## src/rtl/spi_reg_peripheral.sv

```systemverilog
// SPI mode-0 register-file peripheral: synchronised pins, command/data framing,
// atomic write commit on nCS release and register read-back on CIPO.
module spi_reg_peripheral #(
    parameter int ADDR_W      = 7,
    parameter int DATA_W      = 8,
    parameter int NUM_REGS    = 5,
    parameter int SYNC_STAGES = 2
) (
    input  logic                       clk,
    input  logic                       rst,
    input  logic                       SCLK,
    input  logic                       nCS,
    input  logic                       COPI,
    output logic                       CIPO,
    output logic                       cipo_oe,
    output logic [NUM_REGS*DATA_W-1:0] regs_out,
    output logic                       wr_strobe,
    output logic [ADDR_W-1:0]          wr_addr,
    output logic                       frame_err
);

    localparam int FRAME = 1 + ADDR_W + DATA_W;
    localparam int CW    = $clog2(FRAME + 2);
    localparam int SW    = $clog2(SYNC_STAGES + 3);

    localparam logic [CW-1:0]   FRAME_C    = CW'(FRAME);
    localparam logic [CW-1:0]   CNT_MAX    = CW'(FRAME + 1);
    localparam logic [CW-1:0]   LAST_CMD   = CW'(ADDR_W);
    localparam logic [SW-1:0]   SETTLE_MAX = SW'(SYNC_STAGES + 2);
    localparam logic [ADDR_W:0] NUM_REGS_C = (ADDR_W + 1)'(NUM_REGS);

    typedef enum logic [2:0] {IDLE, CMD, WDATA, RDATA, WAIT_CS} state_t;

    logic [SYNC_STAGES-1:0] sclk_sync_q, ncs_sync_q, copi_sync_q;
    logic                   sclk_prev_q, ncs_prev_q;
    logic [SW-1:0]          settle_q;

    state_t              state_q, state_d;
    logic [CW-1:0]       bit_cnt_q, bit_cnt_d;
    logic [ADDR_W-1:0]   cmd_q, cmd_d;
    logic [ADDR_W-1:0]   addr_q, addr_d;
    logic [DATA_W-1:0]   wr_shift_q, wr_shift_d;
    logic [DATA_W-1:0]   rd_shift_q, rd_shift_d;
    logic                cipo_q, cipo_d;
    logic                oe_q, oe_d;
    logic                wr_strobe_q, wr_strobe_d;
    logic                frame_err_q, frame_err_d;
    logic [ADDR_W-1:0]   wr_addr_q, wr_addr_d;
    logic [DATA_W-1:0]   regs_q [NUM_REGS];
    logic [DATA_W-1:0]   regs_d [NUM_REGS];

    logic              sclk_s, ncs_s, copi_s;
    logic              sclk_rise, sclk_fall, ncs_rise, ncs_fall;
    logic              settling, addr_ok, commit;
    logic [ADDR_W:0]   cmd_full;
    logic [DATA_W:0]   wr_full;
    logic [DATA_W-1:0] rd_val;

    always_ff @(posedge clk) begin
        if (rst) begin
            sclk_sync_q <= '0;
            ncs_sync_q  <= '1;
            copi_sync_q <= '0;
            sclk_prev_q <= 1'b0;
            ncs_prev_q  <= 1'b1;
            settle_q    <= '0;
        end else begin
            sclk_sync_q <= {sclk_sync_q[SYNC_STAGES-2:0], SCLK};
            ncs_sync_q  <= {ncs_sync_q[SYNC_STAGES-2:0], nCS};
            copi_sync_q <= {copi_sync_q[SYNC_STAGES-2:0], COPI};
            sclk_prev_q <= sclk_sync_q[SYNC_STAGES-1];
            ncs_prev_q  <= ncs_sync_q[SYNC_STAGES-1];
            if (settle_q != SETTLE_MAX) settle_q <= settle_q + SW'(1);
        end
    end

    assign sclk_s    = sclk_sync_q[SYNC_STAGES-1];
    assign ncs_s     = ncs_sync_q[SYNC_STAGES-1];
    assign copi_s    = copi_sync_q[SYNC_STAGES-1];
    assign sclk_rise = sclk_s & ~sclk_prev_q;
    assign sclk_fall = ~sclk_s & sclk_prev_q;
    assign ncs_rise  = ncs_s & ~ncs_prev_q;
    assign ncs_fall  = ~ncs_s & ncs_prev_q;

    // The sync chain resets to nCS idle, so a chip select already held low at
    // reset release shows up as a fall while this window is still open.
    assign settling = (settle_q != SETTLE_MAX);

    assign cmd_full = {cmd_q, copi_s};
    assign wr_full  = {wr_shift_q, copi_s};
    assign addr_ok  = ({1'b0, addr_q} < NUM_REGS_C);

    always_comb begin
        rd_val = '0;
        for (int unsigned i = 0; i < NUM_REGS; i++) begin
            if (cmd_full[ADDR_W-1:0] == ADDR_W'(i)) rd_val = regs_q[i];
        end
    end

    always_comb begin
        state_d     = state_q;
        bit_cnt_d   = bit_cnt_q;
        cmd_d       = cmd_q;
        addr_d      = addr_q;
        wr_shift_d  = wr_shift_q;
        rd_shift_d  = rd_shift_q;
        cipo_d      = cipo_q;
        oe_d        = oe_q;
        wr_strobe_d = 1'b0;
        frame_err_d = 1'b0;
        wr_addr_d   = wr_addr_q;
        commit      = 1'b0;
        unique case (state_q)
            IDLE: begin
                bit_cnt_d = '0;
                if (ncs_fall) state_d = settling ? WAIT_CS : CMD;
            end
            WAIT_CS: begin
                if (ncs_rise) state_d = IDLE;
            end
            CMD, WDATA, RDATA: begin
                if (ncs_rise) begin
                    state_d = IDLE;
                    cipo_d  = 1'b0;
                    oe_d    = 1'b0;
                    if (state_q == WDATA && bit_cnt_q == FRAME_C && addr_ok) begin
                        commit      = 1'b1;
                        wr_strobe_d = 1'b1;
                        wr_addr_d   = addr_q;
                    end else if (state_q != RDATA || !addr_ok || bit_cnt_q < FRAME_C) begin
                        frame_err_d = 1'b1;
                    end
                end else if (!ncs_s && sclk_rise) begin
                    bit_cnt_d = (bit_cnt_q == CNT_MAX) ? bit_cnt_q : bit_cnt_q + CW'(1);
                    if (state_q == CMD) begin
                        cmd_d = cmd_full[ADDR_W-1:0];
                        if (bit_cnt_q == LAST_CMD) begin
                            addr_d = cmd_full[ADDR_W-1:0];
                            if (cmd_full[ADDR_W]) begin
                                state_d = WDATA;
                            end else begin
                                state_d    = RDATA;
                                rd_shift_d = rd_val;
                            end
                        end
                    end else if (state_q == WDATA) begin
                        wr_shift_d = wr_full[DATA_W-1:0];
                    end
                end else if (!ncs_s && sclk_fall && state_q == RDATA) begin
                    cipo_d     = rd_shift_q[DATA_W-1];
                    oe_d       = 1'b1;
                    rd_shift_d = rd_shift_q << 1;
                end
            end
            default: state_d = IDLE;
        endcase
    end

    always_comb begin
        regs_d = regs_q;
        for (int unsigned i = 0; i < NUM_REGS; i++) begin
            if (commit && addr_q == ADDR_W'(i)) regs_d[i] = wr_shift_q;
        end
    end

    always_ff @(posedge clk) begin
        if (rst) begin
            state_q     <= IDLE;
            bit_cnt_q   <= '0;
            cmd_q       <= '0;
            addr_q      <= '0;
            wr_shift_q  <= '0;
            rd_shift_q  <= '0;
            cipo_q      <= 1'b0;
            oe_q        <= 1'b0;
            wr_strobe_q <= 1'b0;
            frame_err_q <= 1'b0;
            wr_addr_q   <= '0;
            for (int unsigned i = 0; i < NUM_REGS; i++) regs_q[i] <= '0;
        end else begin
            state_q     <= state_d;
            bit_cnt_q   <= bit_cnt_d;
            cmd_q       <= cmd_d;
            addr_q      <= addr_d;
            wr_shift_q  <= wr_shift_d;
            rd_shift_q  <= rd_shift_d;
            cipo_q      <= cipo_d;
            oe_q        <= oe_d;
            wr_strobe_q <= wr_strobe_d;
            frame_err_q <= frame_err_d;
            wr_addr_q   <= wr_addr_d;
            regs_q      <= regs_d;
        end
    end

    for (genvar g = 0; g < NUM_REGS; g++) begin : g_regs_out
        assign regs_out[g*DATA_W +: DATA_W] = regs_q[g];
    end

    assign CIPO      = cipo_q;
    assign cipo_oe   = oe_q;
    assign wr_strobe = wr_strobe_q;
    assign wr_addr   = wr_addr_q;
    assign frame_err = frame_err_q;

endmodule

```

## config.mk

```make
export PLATFORM = ihp-sg13g2
export DESIGN_NAME = spi_reg_peripheral
export DESIGN_NICKNAME = d
export VERILOG_FILES = /design/src/rtl/spi_reg_peripheral.sv
export SDC_FILE = /design/constraint.sdc
export NUM_CORES = 1
export LEC_CHECK = 0
export ABC_AREA = 1
export CORE_ASPECT_RATIO = 0.7
export CORE_MARGIN = 20
export CORE_UTILIZATION = 56
export DETAILED_ROUTE_END_ITERATION = 16
export DONT_BUFFER_PORTS = 1
export HOLD_SLACK_MARGIN = 0.08
export PLACE_DENSITY = 0.84
export SETUP_SLACK_MARGIN = 0.15
export SLEW_MARGIN = 20
export SYNTH_ARGS = -nofsm -noshare
export SYNTH_HDL_FRONTEND = slang
export SYNTH_SLANG_ARGS = --single-unit
```

## constraint.sdc

```tcl
create_clock -name clk -period 1.2 [get_ports clk]
set_input_delay 0.06 -clock clk [delete_from_list [all_inputs] [get_ports clk]]
set_output_delay 0.06 -clock clk [all_outputs]
set_load 0.02 [all_outputs]
```

==> metrics.yaml, run 1 <==
rr_worst_depth: 10
synth_area_um2: 9270
wirelength_mm: 25.7
io_pins: 56
die_y_um: 148
htree_levels: 4
yosysTopAreaCell: "dfrbpq_1"
peakVddDrop_v: 0.0175
critPathLaunch: "bit_cnt_q[4]$_SDFFE_PP0P_"
clock-root-buffer: "buf_8"
critPathArrivalTime_ns: 1.67
dp_cells: 773
place_hpwl_mm: 15.2
synth_top_area_share_pct: 52.9
die_area_um2: 28600
syn_inst: 641
drcViolationCount: 0
drive_gt1_share_pct: 33.9
reg2reg_to: "regs_out[15]$_SDFFE_PP0P_"
viasPerCell: 6.12
drv_fanout: 1
cts.sinks: 100
power.leakage_uw: 0.285
antennaDiodeCount: 0
end_kind: "register"
power.density_nw_per_um2: 653
fmax_ghz: 0.673
cap_violations: 0
cp-endpoint: "regs_out[15]$_SDFFE_PP0P_"
clkTransAtPathRegs_ns: 0.03
pwr-share-clk_pct: 36.3
synth_commonest_cells: "120 x nor2_1, 117 x nand2_1, 100 x dfrbpq_1"
slew_viol_final: 0
n_fill_cell: 539
crit_buf_inv: 3
seq_power_share_pct: 54.6
path_class: "register to register"
dr_wl_metal4_mm: 2.68
dr_total_vias: 5331
grt_usage_pct: 10.8
coreArea_um2: 15700
metal3_length_mm: 10.6
fin_crit_sh_pct: 124
setup_viol_count_final: 60
yosys_warnings: 1
routed.top_layer: "Metal5"
r2r_start: "bit_cnt_q[4]$_SDFFE_PP0P_"
rows: 27
synth_area_leaders: "dfrbpq_1 53%, nor2_1 9.4%, nand2_1 9.2%"
start_util_pct: 59.1
switching_power_uw: 1560
post-route-min-period_ns: 1.49
worst_pin_slew_ns: 0.282
critPathMaxFanout: 5
clockBufferDepth: 2
internal_power_uw: 6890
setup_ws_ns: -0.286
status: "complete, but fails checks"
wl_per_cell_um: 29.5
rsz0062_at_grt: "true"
place.gp.congestion: 0.498
port_buffers: 0
critPathRequiredTime_ns: 1.38
tapCellCount: 0
avgSynthCellArea_um2: 14.5
failed_checks: "max-fanout violations, negative setup slack"
grt_pass1_vias: 4788
slew_headroom_pct: 88.7
synth_seq_cells: 100
regToRegSetupSlack_ns: -0.29
crit_chain: "inv_1 -> nor2_1 -> nand3_1 -> nor2_2 -> buf_2 -> nand4_1 -> buf_2 -> nand2_1 -> nand2_1 -> nor2_1"
cts_buffers: 17
worstSetupPathDepth: 10
antenna_found_initial: 0
die_x_um: 194
synth_most_common_cell: "nor2_1"
finalNonFillerCells: 871
crit_family: "simple AND/OR/NAND/NOR gates"
pwr-share-comb_pct: 9.1
post-route-util_pct: 82.6
hold_class: "primary input to register"
grt_start_max_net_pins: 36
ant_nets: 0
yosysSeqAreaShare_pct: 52.9
ys_types: 28
area_growth_syn_to_layout_pct: 39.7
crit_slowest_cell: "dfrbpq_1"
clock_skew_ns: 0.0105
routedLengthmetal2_mm: 12.4
clk_latency_ns: 0.31
hold_violations: 0
final_nets: 866
p_sw_share_pct: 18.5
drtPass1Iterations: 5
grt-ovfl-total: 0
cts_tree: "done"
drtIter0Drc: 498
synth_ff_type: "dfrbpq_1"
worstSetupStartpointType: "register"
max_stage_delay_ns: 0.20
grt_first_pass_wirelength_mm: 34.4
## area by class of cell
type | instances | area (um2) | area share [%]
flip-flops and latches | 100 | 4920 | 38.0
clock inverters | 12 | 65.3 | 0.505
tie cells | 100 | 726 | 5.61
multi-input cells | 433 | 4390 | 33.9
clock buffers | 17 | 749 | 5.79
inverters | 69 | 414 | 3.20
repair buffers | 140 | 1680 | 13.0
## cell families (layout without fill, tap and decap cells)
| family | count (synthesis) | count (layout) | share of synthesized area, % |
|---|---|---|---|
| other | 1 | 100 | 0.0783 |
| flip-flops | 100 | 100 | 52.9 |
| AND/OR/NAND/NOR | 348 | 348 | 30.7 |
| AO/OA/AOI/OAI | 83 | 83 | 8.18 |
| XOR/XNOR | 2 | 2 | 0.313 |
| buffers and inverters | 107 | 238 | 7.87 |
## what timing repair did
action,in CTS,in global routing
resized for setup,163,100
setup endpoints to repair,85,88
hold endpoints to repair,38,0
pin swaps,42,52
setup buffers,44,13
hold buffers,7,0
## routing by layer
metal	up-vias	global-route usage, %
Metal1	2471	-
Metal2	2457	26.8
Metal3	397	17.2
Metal4	6	0.468
Metal5	-	0
## sequential cells by signal, summed over array words and instances (netlist names), 2 cells and up
name,count
bit_cnt_q,5
rd_shift_q,8
ncs_sync_q,2
wr_shift_q,8
sclk_sync_q,2
regs_out,40
cmd_q,7
wr_addr,7
settle_q,3
state_q,3
copi_sync_q,2
addr_q,7
## power by group through the flow
stage                     combinational, uW  sequential (uW)  clock, uW
final                                   769             4620       3060
after global placement                  411             4640          0
after global routing                    807             4620       3240
after floorplan                         329             4630          0
after CTS                               565             4600       3060
after detailed placement                433             4640          0
## stage by stage
step	TNS, ns	hold WS [ns]	worst slack, ns	power, uW	instance area, um2
2_1_floorplan	0	0.150	0.108	4960	10000
6_report	-9.58	0.184	-0.286	8450	12900
3_3_place_gp	-0.172	0.152	-0.0209	5050	10300
5_1_grt	-13.47	0.173	-0.348	8660	12900
3_5_place_dp	-3.15	0.151	-0.144	5070	10300
4_1_cts	-2.16	0.169	-0.0890	8230	12400
## cell usage in the layout, fill, tap and decap left out
cell	instances
tiehi	100
dfrbpq_1	88
nor2_2	79
buf_1	75
nand2_2	72
inv_1	70
nand2_1	50
nor2_1	48
a21oi_1	35
buf_8	31
o21ai_1	30
nand3_1	27
nor3_2	25
buf_2	22
buf_16	17
nand4_1	16
a21oi_2	16
dfrbpq_2	12
nor2b_1	10
inv_2	8
dlygate4sd3_1	7
nor3_1	5
and3_1	5
buf_4	5
nand2b_1	4
nor2b_2	4
xnor2_1	2
inv_4	2
nand3b_1	1
a21o_1	1
inv_8	1
nor4_2	1
a22oi_1	1
and2_1	1
## worst min path at each step
stage / from / end / slack, ns / cells past startpoint
final: rst / copi_sync_q[0]$_SDFF_PP0_ / 0.18 / 2
after global routing: rst / copi_sync_q[0]$_SDFF_PP0_ / 0.17 / 2
after CTS: rst / copi_sync_q[0]$_SDFF_PP0_ / 0.17 / 2
after detailed placement: COPI / copi_sync_q[0]$_SDFF_PP0_ / 0.15 / 1
after global placement: COPI / copi_sync_q[0]$_SDFF_PP0_ / 0.15 / 1
after floorplan: COPI / copi_sync_q[0]$_SDFF_PP0_ / 0.15 / 1
(Power assumes the default switching activity.)
==> run 2: changes to the inputs <==
--- a/config.mk
+++ b/config.mk
@@ -5,7 +5,6 @@
 export SDC_FILE = /design/constraint.sdc
 export NUM_CORES = 1
 export LEC_CHECK = 0
-export ABC_AREA = 1
 export CORE_ASPECT_RATIO = 0.7
 export CORE_MARGIN = 20
 export CORE_UTILIZATION = 56
==> metrics.yaml, run 2 <==
status: "complete, but fails checks"
failed_checks: "max-fanout violations, negative setup slack"
die_x_um: 193
crit_family: "simple AND/OR/NAND/NOR gates"
drv_fanout: 2
viasPerCell: 6.24
n_fill_cell: 591
critPathRequiredTime_ns: 1.38
power.leakage_uw: 0.326
layout_commonest_cell: "tiehi"
place.gp.congestion: 0.480
worstSetupStartpointType: "register"
yosys_warnings: 1
rsz0062_at_grt: "true"
peakVddDrop_v: 0.0122
start_util_pct: 58.8
post-route-min-period_ns: 1.30
htree_levels: 4
synth_top_area_share_pct: 53.7
hold_violations: 0
dr_total_vias: 4374
cts.sinks: 100
fin_crit_sh_pct: 108
setup_ws_ns: -0.0963
synth_ff_type: "dfrbpq_1"
regToRegSetupSlack_ns: -0.1
max_stage_delay_ns: 0.22
holdPathEnd: "wr_addr[0]$_SDFFE_PP0P_"
rr_worst_depth: 7
metal3_usage_pct: 14.2
place_hpwl_mm: 13.2
antennaDiodeCount: 0
worst_path_most_repeated_cell: "buf_8"
setup_viol_count_final: 45
finalNonFillerCells: 701
fin_setup_tns_ns: -1.73
pre_cts_ws_ns: -0.0399
rows: 27
yosysTopAreaCell: "dfrbpq_1"
drtPass1Iterations: 5
port_buffers: 0
grt_usage_pct: 8.95
yosysSeqAreaShare_pct: 53.7
clk_latency_ns: 0.30
grt_start_max_net_pins: 62
worstSetupPathDepth: 7
reg2reg_to: "addr_q[3]$_SDFFE_PP0P_"
critPathMaxFanout: 7
path_class: "register to register"
die_area_um2: 28300
busiest_layer: "Metal2"
crit_buf_inv: 2
r2r_start: "bit_cnt_q[1]$_SDFFE_PP0P_"
ys_types: 33
drtIter0Drc: 357
critPathArrivalTime_ns: 1.48
multi_input_area_um2: 4100
drcViolationCount: 0
slew_viol_final: 0
total_power_uw: 7820
grt_use_metal4_pct: 0.190
crit_slowest_cell: "and3_2"
wirelength_mm: 20.0
clkTransAtPathRegs_ns: 0.03
synth_commonest_cells: "100 x dfrbpq_1, 88 x nand2_1, 44 x a21oi_1"
syn_inst: 531
drive_gt1_share_pct: 24.3
grt_first_pass_wirelength_mm: 28.7
final_nets: 693
clock-root-buffer: "buf_8"
hold_class: "primary input to register"
grt-ovfl-total: 0
largest_reg_flops: 40
coreArea_um2: 15500
grt_pass1_vias: 4090
io_pins: 56
use_metal2_pct: 22.3
die_y_um: 147
fmax_ghz: 0.771
avgSynthCellArea_um2: 17.2
cts_buffers: 17
dp_cells: 633
tapCellCount: 0
cap_violations: 0
holdPathStages: 3
seq_area_um2: 4910
worst_pin_slew_ns: 0.320
clock_skew_ns: 0.00514
antenna_found_initial: 0
ant_nets: 0
wl_per_cell_um: 28.6
synth_area_um2: 9120
synth_most_common_cell: "dfrbpq_1"
clockBufferDepth: 2
min-delay-start: "rst"
slew_headroom_pct: 87.2
final_cell_mix: "100 x tiehi, 93 x dfrbpq_1, 49 x nand2_2"
cts_tree: "done"
synth_seq_cells: 100
synth_area_leaders: "dfrbpq_1 54%, mux2_1 8.2%, nand2_1 7.0%"
crit_chain: "buf_8 -> nand3_1 -> nor4_2 -> and3_2 -> buf_8 -> mux2_1 -> and2_1"
end_kind: "register"
power.density_nw_per_um2: 662
area_growth_syn_to_layout_pct: 29.5
## run 2: report_power, final
group	total, uW	switching, uW	internal, uW
Clock	3080	1030	2050
Combinational	201	121	80.6
Sequential	4540	12.1	4530
Total	7820	1160	6660
## run 2: layer usage
layer,wire [um],share of wire [%],up-vias
Metal1,-,-,2100
Metal2,10100,50,2014
Metal3,8610,43,243
Metal4,1280,6.4,17
Metal5,74,0.37,-
## run 2: final cells by class
class	instances	area share (%)
multi-input combinational	363	34.7
clock inverter	12	0.553
timing repair buffer	90	9.83
tie	100	6.14
inverter	16	0.737
clock buffer	20	6.52
sequential	100	41.6
## run 2: worst min-delay path, stage by stage
cell	delay (ns)
inv_1	0.06
buf_1	0.13
and2_1	0.09
## run 2: logic make-up (layout without fill, tap and decap cells)
logic type / count (synthesis) / after routing / synth area share (%)
buf+inv: 67 / 138 / 5.91
xor+xnor: 6 / 6 / 0.954
flops: 100 / 100 / 53.7
other cells: 1 / 100 / 0.0795
simple gates: 241 / 241 / 23.6
compound gates: 75 / 75 / 7.65
mux: 41 / 41 / 8.15
## run 2: timing repair
item | in CTS | in global routing
endpoints found under the setup margin | 85 | 89
hold buffers | 12 | 2
gates resized for setup | 74 | 45
endpoints found under the hold margin | 59 | 48
pin swaps | 39 | 20
setup buffers | 13 | 9
## run 2: how the worst max path moves through the flow
stage,from,to,slack (ns)
finish,bit_cnt_q[1]$_SDFFE_PP0P_,addr_q[3]$_SDFFE_PP0P_,-0.1
floorplan,bit_cnt_q[1]$_SDFFE_PP0P_,regs_out[0]$_SDFFE_PP0P_,0.09
CTS,bit_cnt_q[1]$_SDFFE_PP0P_,addr_q[1]$_SDFFE_PP0P_,-0.01
global placement,state_q[0]$_SDFFE_PP0P_,rd_shift_q[7]$_SDFFE_PP0P_,-0.0003
global route,bit_cnt_q[1]$_SDFFE_PP0P_,addr_q[1]$_SDFFE_PP0P_,-0.15
detailed placement,bit_cnt_q[1]$_SDFFE_PP0P_,rd_shift_q[2]$_SDFFE_PP0P_,-0.04
## run 2: metrics by stage
stage	util, %	hold WS [ns]	cell area, um2
after floorplan	-	0.150	9960
after global placement	64.2	0.136	9960
after detailed placement	64.2	0.137	9970
after CTS	73.5	-0.171	11400
after global routing	76.1	0.0879	11800
final	76.1	0.0756	11800
==> run 3: changes to the inputs <==
==> constraint.sdc (replaced) <==
create_clock -name clk -period 1.1 [get_ports clk]
set_input_delay 0.055 -clock clk [delete_from_list [all_inputs] [get_ports clk]]
set_output_delay 0.055 -clock clk [all_outputs]
set_load 0.02 [all_outputs]
==> metrics.yaml, run 3 (same netlist as run 2, synthesis figures left out) <==
die_x_um: 193
worstSetupStartpointType: "register"
failed_checks: "negative hold slack, max-fanout violations, negative setup slack"
hold_class: "primary input to register"
power.leakage_uw: 0.313
clockBufferDepth: 2
placed_cell_area_um2: 10500
cts.sinks: 100
viasPerCell: 6.24
coreArea_um2: 15500
post-route-min-period_ns: 1.34
antennaDiodeCount: 0
clock_skew_ns: 0.00681
wirelength_mm: 22.0
clock-root-buffer: "buf_8"
grt_usage_pct: 9.97
grt-ovfl-total: 0
drtPass1Iterations: 4
grt_first_pass_wirelength_mm: 31.6
whs_ns: -0.189
dr_total_vias: 4626
hold_violations: 50
grt_pass1_vias: 4366
antenna_found_initial: 0
largest_reg_flops: 40
peakVddDrop_v: 0.0121
wl_per_cell_um: 29.7
ant_nets: 0
layout_commonest_cell: "tiehi"
fin_crit_sh_pct: 122
clkTransAtPathRegs_ns: 0.03
pre_cts_ws_ns: -0.169
slew_viol_final: 0
io_pins: 56
cts_tree: "done"
slew_headroom_pct: 88.5
setup_ws_ns: -0.239
htree_levels: 4
cts_buffers: 17
die_y_um: 147
stdcell_area_um2: 12200
clk_latency_ns: 0.30
cts_hold_buf: 11
setup_viol_count_final: 79
area_growth_syn_to_layout_pct: 33.4
final_nets: 733
worst_pin_slew_ns: 0.289
die_area_um2: 28300
critPathArrivalTime_ns: 1.51
tapCellCount: 0
path_class: "register to register"
port_buffers: 0
place.gp.congestion: 0.512
drive_gt1_share_pct: 25.2
drcViolationCount: 0
place_hpwl_mm: 14.4
rows: 27
post-route-util_pct: 78.4
power.density_nw_per_um2: 700
critPathRequiredTime_ns: 1.27
fmax_ghz: 0.747
drv_fanout: 1
final_cell_mix: "100 x tiehi, 91 x dfrbpq_1, 72 x buf_1"
cap_violations: 0
start_util_pct: 58.8
drtIter0Drc: 450
end_kind: "register"
rsz0062_at_grt: "true"
critPathMaxFanout: 8
status: "complete, but fails checks"
grt_start_max_net_pins: 62
-- run 3: cell count changes in the layout (fill, tap and decap cells not counted), sizes merged --
cell         change
buf             +42
dlygate4sd3      -2
-- run 3: cell type report --
type                       instances  area, um2
sequential                       100       4920
timing repair buffer             130       1500
clock inverter                    12       65.3
multi-input combinational        363       4110
inverter                          16       87.1
fill                             554       3350
clock buffer                      20        771
tie                              100        726
-- run 3: what timing repair did --
action                                  CTS  global route
setup buffers                            14            13
endpoints found under the hold margin    62            50
pin swaps                                29            24
resized for setup                        80            24
endpoints found under the setup margin   89            90
-- run 3: metrics by stage --
| step | instances | setup TNS, ns | power [uW] |
|---|---|---|---|
| final | 741 | -13.04 | 8520 |
| after global routing | 741 | -16.67 | 8690 |
| after CTS | 728 | -3.05 | 8500 |
| after detailed placement | 671 | -6.89 | 5130 |
| after global placement | 671 | -4.12 | 5130 |
| after floorplan | 630 | -0.153 | 5110 |
-- run 3: final timing paths --
path	start	endpoint	slack [ns]	cells after the start
max	bit_cnt_q[2]$_SDFFE_PP0P_	regs_out[34]$_SDFFE_PP0P_	-0.24	7
min	rst	wr_shift_q[7]$_SDFFE_PP0P_	-0.19	1
min reg2reg	settle_q[0]$_SDFFE_PP0P_	settle_q[0]$_SDFFE_PP0P_	0.29	1
max reg2reg	bit_cnt_q[2]$_SDFFE_PP0P_	regs_out[34]$_SDFFE_PP0P_	-0.24	7
-- run 3: worst max-delay path, cell delays in order (launching register included) --
cell	delay, ns
dfrbpq_2	0.19
or3_1	0.20
nor4_2	0.21
buf_2	0.16
and4_1	0.17
buf_8	0.11
nand2_2	0.07
a21oi_2	0.09
-- run 3: where the power goes --
part / total (uW) / internal [uW] / switching [uW]
Clock: 3360 / 2240 / 1120
Combinational: 201 / 82.7 / 118
Sequential: 4960 / 4940 / 13.9
Total: 8520 / 7270 / 1260
-- run 3: metal layers --
layer	share of wire, %	vias to the layer above	track usage, %	routed length [um]
Metal5	0.50	-	0	111
Metal2	49	2115	25.0	10800
Metal3	41	311	15.2	9100
Metal4	9.3	13	0.839	2040
Metal1	-	2187	-	-
